$ cat src/rtl/cache_pkg.sv
// Shared types and geometry helpers for the direct-mapped write-through data cache.
package cache_pkg;

    typedef enum logic [1:0] {
        IDLE   = 2'd0,
        REFILL = 2'd1,
        WRITE  = 2'd2
    } state_t;

    function automatic int offset_w(input int line_words);
        return $clog2(line_words);
    endfunction

    function automatic int index_w(input int sets);
        return $clog2(sets);
    endfunction

    function automatic int tag_w(input int addr_w, input int sets, input int line_words);
        return addr_w - 2 - $clog2(sets) - $clog2(line_words);
    endfunction

endpackage

$ cat src/rtl/cache_array.sv
// Valid/tag/data storage: combinational read by index, synchronous writes, valid bits cleared on rst.
module cache_array
    import cache_pkg::*;
#(
    parameter int SETS       = 16,
    parameter int LINE_WORDS = 4,
    parameter int DATA_WIDTH = 32,
    parameter int TAG_W      = 24,
    parameter int INDEX_W    = index_w(SETS),
    parameter int OFFSET_W   = offset_w(LINE_WORDS)
) (
    input  logic                  clk,
    input  logic                  rst,
    input  logic [INDEX_W-1:0]    rd_index,
    input  logic [OFFSET_W-1:0]   rd_offset,
    output logic                  rd_valid,
    output logic [TAG_W-1:0]      rd_tag,
    output logic [DATA_WIDTH-1:0] rd_word,
    input  logic                  word_we,
    input  logic                  tag_we,
    input  logic [INDEX_W-1:0]    wr_index,
    input  logic [OFFSET_W-1:0]   wr_offset,
    input  logic [DATA_WIDTH-1:0] wr_data,
    input  logic [TAG_W-1:0]      wr_tag
);

    logic [SETS-1:0]       valid_q;
    logic [TAG_W-1:0]      tag_q  [SETS];
    logic [DATA_WIDTH-1:0] data_q [SETS][LINE_WORDS];

    assign rd_valid = valid_q[rd_index];
    assign rd_tag   = tag_q[rd_index];
    assign rd_word  = data_q[rd_index][rd_offset];

    // Only the valid bits are reset; tag and data contents are don't-care until validated.
    always_ff @(posedge clk) begin
        if (rst) begin
            valid_q <= '0;
        end else if (tag_we) begin
            valid_q[wr_index] <= 1'b1;
        end
    end

    always_ff @(posedge clk) begin
        if (tag_we) begin
            tag_q[wr_index] <= wr_tag;
        end
    end

    always_ff @(posedge clk) begin
        if (word_we) begin
            data_q[wr_index][wr_offset] <= wr_data;
        end
    end

endmodule

$ cat src/rtl/data_cache.sv
// Direct-mapped, write-through, no-write-allocate data cache between the M-stage and a
// multi-cycle backing memory; read hits are served combinationally, misses and stores stall.
module data_cache
    import cache_pkg::*;
#(
    parameter int ADDRESS_WIDTH = 32,
    parameter int DATA_WIDTH    = 32,
    parameter int SETS          = 16,
    parameter int LINE_WORDS    = 4
) (
    input  logic                     clk,
    input  logic                     rst,
    input  logic                     re,
    input  logic                     we,
    input  logic [ADDRESS_WIDTH-1:0] addr,
    input  logic [DATA_WIDTH-1:0]    wdata,
    output logic [DATA_WIDTH-1:0]    rdata,
    output logic                     stall,
    output logic                     mem_req,
    output logic                     mem_we,
    output logic [ADDRESS_WIDTH-1:0] mem_addr,
    output logic [DATA_WIDTH-1:0]    mem_wdata,
    input  logic                     mem_ready,
    input  logic [DATA_WIDTH-1:0]    mem_rdata
);

    localparam int OFFSET_W = offset_w(LINE_WORDS);
    localparam int INDEX_W  = index_w(SETS);
    localparam int TAG_W    = tag_w(ADDRESS_WIDTH, SETS, LINE_WORDS);
    localparam logic [OFFSET_W-1:0] LAST_BEAT = OFFSET_W'(LINE_WORDS - 1);

    state_t                   state;
    logic [OFFSET_W-1:0]      count;
    logic [ADDRESS_WIDTH-1:0] req_addr;
    logic [DATA_WIDTH-1:0]    req_wdata;

    logic [ADDRESS_WIDTH-1:0] look_addr;
    logic                     rd_valid;
    logic [TAG_W-1:0]         rd_tag;
    logic [DATA_WIDTH-1:0]    rd_word;
    logic                     hit;
    logic                     word_we;
    logic                     tag_we;
    logic [OFFSET_W-1:0]      wr_offset;
    logic [DATA_WIDTH-1:0]    wr_data;
    logic                     unused_low_bits;

    // Outside IDLE the lookup follows the latched request so a store can update its own line.
    assign look_addr       = (state == IDLE) ? addr : req_addr;
    assign hit             = rd_valid && (rd_tag == look_addr[ADDRESS_WIDTH-1 -: TAG_W]);
    assign unused_low_bits = ^look_addr[1:0];

    assign wr_offset = (state == REFILL) ? count : req_addr[2 +: OFFSET_W];
    assign wr_data   = (state == WRITE) ? req_wdata : mem_rdata;
    assign word_we   = !rst && mem_ready && ((state == REFILL) || (state == WRITE && hit));
    assign tag_we    = !rst && mem_ready && (state == REFILL) && (count == LAST_BEAT);

    cache_array #(
        .SETS       (SETS),
        .LINE_WORDS (LINE_WORDS),
        .DATA_WIDTH (DATA_WIDTH),
        .TAG_W      (TAG_W)
    ) u_array (
        .clk       (clk),
        .rst       (rst),
        .rd_index  (look_addr[2+OFFSET_W +: INDEX_W]),
        .rd_offset (look_addr[2 +: OFFSET_W]),
        .rd_valid  (rd_valid),
        .rd_tag    (rd_tag),
        .rd_word   (rd_word),
        .word_we   (word_we),
        .tag_we    (tag_we),
        .wr_index  (req_addr[2+OFFSET_W +: INDEX_W]),
        .wr_offset (wr_offset),
        .wr_data   (wr_data),
        .wr_tag    (req_addr[ADDRESS_WIDTH-1 -: TAG_W])
    );

    assign mem_req   = !rst && (state != IDLE);
    assign mem_we    = !rst && (state == WRITE);
    assign mem_wdata = (!rst && state == WRITE) ? req_wdata : '0;
    assign rdata     = (!rst && state == IDLE && re && !we && hit) ? rd_word : '0;

    always_comb begin
        mem_addr = '0;
        stall    = 1'b0;
        if (!rst) begin
            case (state)
                IDLE:    stall = we || (re && !hit);
                REFILL: begin
                    stall    = 1'b1;
                    mem_addr = {req_addr[ADDRESS_WIDTH-1:2+OFFSET_W], count, 2'b00};
                end
                WRITE: begin
                    stall    = !mem_ready;
                    mem_addr = req_addr;
                end
                default: stall = 1'b0;
            endcase
        end
    end

    // A store takes priority over a load; a refill walks the line from word 0 and validates on the last beat.
    always_ff @(posedge clk) begin
        if (rst) begin
            state     <= IDLE;
            count     <= '0;
            req_addr  <= '0;
            req_wdata <= '0;
        end else begin
            case (state)
                IDLE: begin
                    if (we) begin
                        req_addr  <= {addr[ADDRESS_WIDTH-1:2], 2'b00};
                        req_wdata <= wdata;
                        state     <= WRITE;
                    end else if (re && !hit) begin
                        req_addr <= {addr[ADDRESS_WIDTH-1:2+OFFSET_W], {(OFFSET_W+2){1'b0}}};
                        count    <= '0;
                        state    <= REFILL;
                    end
                end
                REFILL: begin
                    if (mem_ready) begin
                        count <= count + OFFSET_W'(1);
                        if (count == LAST_BEAT) begin
                            state <= IDLE;
                        end
                    end
                end
                WRITE: begin
                    if (mem_ready) begin
                        state <= IDLE;
                    end
                end
                default: state <= IDLE;
            endcase
        end
    end

endmodule
$ cat config.mk
export PLATFORM = asap7
export DESIGN_NAME = data_cache
export DESIGN_NICKNAME = d
export VERILOG_FILES = /design/src/rtl/cache_pkg.sv /design/src/rtl/cache_array.sv /design/src/rtl/data_cache.sv
export SDC_FILE = /design/constraint.sdc
export NUM_CORES = 2
export LEC_CHECK = 0
export BUFFER_PORTS_ARGS = -buffer_cell BUFx2_ASAP7_75t_R
export CORE_ASPECT_RATIO = 0.9
export CORE_UTILIZATION = 30
export CORNER = TC
export DETAILED_ROUTE_END_ITERATION = 10
export PLACE_DENSITY = 0.58
export SYNTH_ARGS = -nofsm -noshare
export SYNTH_HDL_FRONTEND = slang
export SYNTH_HIERARCHICAL = 1
export SYNTH_MINIMUM_KEEP_SIZE = 0
export SYNTH_SLANG_ARGS = --single-unit
$ cat constraint.sdc
# times in ps, capacitances in fF
create_clock -name clk -period 2330 [get_ports clk]
set_input_delay 233 -clock clk [delete_from_list [all_inputs] [get_ports clk]]
set_output_delay 233 -clock clk [all_outputs]
set_load 1 [all_outputs]
==> flow_summary.json <==
{
  "period_share_pct": 63.80,
  "cpLargestDelayFamily": "buffers and inverters",
  "finalSetupTns_ps": 0,
  "routed_via_density": 8.266,
  "crit_buf_inv": 7,
  "syn-mean-instance-area_um2": 0.1257,
  "dp_slack_ps": 892.8,
  "numCtsBuffers": 144,
  "clock-sinks": 2514,
  "ioPinCount": 200,
  "routed_wl_um": 43070,
  "path_clk_slew_ps": 17,
  "hp-class": "flip-flop to flip-flop",
  "gp_congestion": 0.5519,
  "power_frac_seq_pct": 43.2,
  "worst-path-max-fanout": 96,
  "hpwlAfterDp_um": 23900,
  "fin_skew_ps": 13.79,
  "power.density_mw_per_mm2": 1854,
  "rsz0062_at_grt": "false",
  "area_delta_synth_final_pct": 2.835,
  "final-setup-viol-count": 0,
  "final_layout_size_suffix_gt1_share_pct": 18.74,
  "slowest_stage": "BUFx3",
  "drt_pass1_iterations": 8,
  "yosysUniqueCellTypes": 44,
  "synthCells": 13500,
  "start_kind": "flip-flop",
  "endpoint_kind": "primary output",
  "tritoncts": "done",
  "design_area_mm2": 0.001744,
  "max_freq_ghz": 0.6727,
  "io_buffer_count": 195,
  "synth.area.top_cells": "DFFHQNx1, AO21x1, NOR2x1",
  "worstPathCellList": "AND2x4 > NAND2x1 > OA21x2 > BUFx6f > BUFx6f > BUFx6f > BUFx6f > BUFx3 > BUFx3 > OR2x2 > OAI21x1 > AO222x2 > OR4x1 > AND5x1 > OR3x1 > AND2x4 > BUFx2",
  "die_h_um": 73.33,
  "placementRows": 263,
  "finalMaxSlewViolations": 0,
  "hold_viol": 0,
  "intPower_uw": 2373,
  "wl_per_cell_um": 3.130,
  "yosys.area.top_type": "DFFHQNx1",
  "first_iter_violations": 2949,
  "core_area_mm2": 0.005625,
  "worstPathArrival_ps": 1254,
  "cts_setup_buffers": 0,
  "start_util_pct": 30.15,
  "cts_resized": 0,
  "clk_latency_ps": 128,
  "clockRootBuffer": "BUFx16f",
  "grt_overflow": 0,
  "clkPwrFrac_pct": 38.1,
  "status": "finished clean",
  "grt_max_degree": 148,
  "grt_pass1_vias": 96780,
  "required_ps": 2097,
  "yosysSeqAreaShare_pct": 43.22,
  "cap_violations": 0,
  "die_x_um": 81.26,
  "hold_buffers": 0,
  "grt_pass1_wl_um": 60920,
  "placed_cell_area_mm2": 0.001661,
  "p_switching_uw": 858.7,
  "antenna_left": 0,
  "cts_buffer_depth": 4,
  "ys_async_sr_fraction_pct": 0,
  "finalNetCount": 12830,
  "remaining_drc_errors": 0,
  "pwr-share-comb_pct": 18.7,
  "num_vias": 113700,
  "dieArea_mm2": 0.005958,
  "criticalPathCategory": "flip-flop to primary output",
  "finalWorstPathRequiredPeriod_ps": 1487,
  "syn_area_mm2": 0.001696,
  "worst_pin_slew_ps": 313.9,
  "fin_ws_ps": 843.4,
  "relSlewSlack_pct": 1.896,
  "synth_warnings": 33,
  "cp_common_cell": "BUFx6f",
  "leakagePower_uw": 1.613,
  "switching_share_pct": 26.56,
  "synth_largest_type_area_fraction_pct": 43.22,
  "final_util_pct": 31.00,
  "cpPeakStageDelay_ps": 105,
  "fill_cells": 25190,
  "synth-seq-cells": 2514,
  "ir_worst_vdd_uv": 887.1,
  "antennaDiodeCount": 0,
  "grt_use_total_pct": 8.292,
  "synthFlopType": "DFFHQNx1",
  "htreeDepth": 4
}
## flip-flops by register name, indices dropped and copies added, names as in the netlist
signal and cells:
count 2, u_array/data_q 2048, u_array/valid_q 16, state 2
u_array/tag_q 384, req_wdata 32, req_addr 30
## through the flow
| stage | total power [µW] | instances | hold slack (ps) |
|---|---|---|---|
| 5_1_grt | 3307 | 13760 | 67.59 |
| 6_report | 3233 | 13760 | 64.84 |
| 3_5_place_dp | 2042 | 13500 | 64.39 |
| 2_1_floorplan | 1952 | 13500 | 61.81 |
| 3_3_place_gp | 2043 | 13500 | 64.19 |
| 4_1_cts | 3244 | 13760 | 65.24 |
## Yosys cell counts (34+ instances only)
master       n
DFFHQNx1  2514
OA211x2   1049
NOR2x1    2541
AOI21x1     45
BUFx2     1235
AND2x2     244
NAND2x1   1015
OR5x1       34
AND3x1     117
OR2x2      174
OR4x1      173
AOI211x1   131
AO21x1    2758
INVx1      929
OAI21x1     50
OR3x1      107
BUFx3       64
OA21x2     135
## worst register-to-register path, stage delays in order (launching register included)
cell and delay (ps):
DFFHQNx1 93, AND2x4 67, NAND2x1 38, OA21x2 78, BUFx3 137, BUFx3 105
NAND2x1 20, OA211x2 41, OR3x1 30, AND3x1 19, AO221x1 47, OR2x2 34
AO21x1 20, OA211x2 37, OR4x1 37, OR4x1 46, OR4x1 45, AOI211x1 38
AND3x1 89, AND3x1 138, BUFx3 105, NOR2x1 62, AO21x1 27
## path summary, 6_finish.rpt
path              slack [ps]                    end  cells past startpoint         from
hold reg to reg           65            req_addr[4]                      1  req_addr[4]
setup reg to reg         969  u_array/data_q[9][60]                     22     state[1]
hold / removal            65            req_addr[4]                      1  req_addr[4]
setup / recovery         843              rdata[15]                     17     state[1]
## kinds of logic after synthesis
kind of cell    Yosys count  share of synthesized area [%]
flops                  2514                          43.22
other cells               1                       0.002579
xor+xnor                  2                        0.01891
simple gates           4448                          23.29
compound gates         4282                          25.26
buf+inv                2248                          8.200
## area by class of cell
type / instances / area, µm² / share of cell area (%)
clock buffers: 226 / 78.31 / 4.490
multi-input cells: 8732 / 824.3 / 47.26
inverters: 932 / 41.16 / 2.360
flip-flops and latches: 2514 / 733.1 / 42.03
repair buffers: 399 / 36.49 / 2.092
clock inverters: 32 / 3.762 / 0.2157
tie cells: 2 / 0.08748 / 0.005016
well taps: 923 / 26.91 / 1.543
## cell usage in the layout, fill, tap and decap left out, drive strengths merged, types with 4 or more instances in the layout
master and n:
NAND2 1016, OR2 174, AND3 117, OAI21 50
AND4 4, AND2 276, NOR2 2543, OR3 107
OA21 135, AO221 23, OR4 173, OA222 7
BUF 625, OR5 34, INV 961, AOI21 45
AO33 26, DFFHQN 2514, OA33 28, AO32 14
AO21 2758, AOI211 131, OA211 1049
## per-layer routing
metal / vias up / GRT usage (%) / wire length (µm) / share of wire, %
M7: - / 0 / 0 / 0
M6: 0 / 0 / 1 / 0.0023
M5: 4 / 0.9598 / 727 / 1.7
M4: 458 / 1.475 / 3419 / 7.9
M3: 5166 / 17.24 / 20800 / 48
M2: 64880 / 20.44 / 18130 / 42
M1: 43230 / - / - / -
## power groups by stage
stage                     Combinational, µW  Clock (µW)  Sequential (µW)
after floorplan                         516           0             1440
after global placement                  603           0             1440
after detailed placement                602           0             1440
after CTS                               604        1240             1400
after global routing                    632        1280             1400
final                                   605        1230             1400
Note: power is estimated with default switching activity, not from simulation.
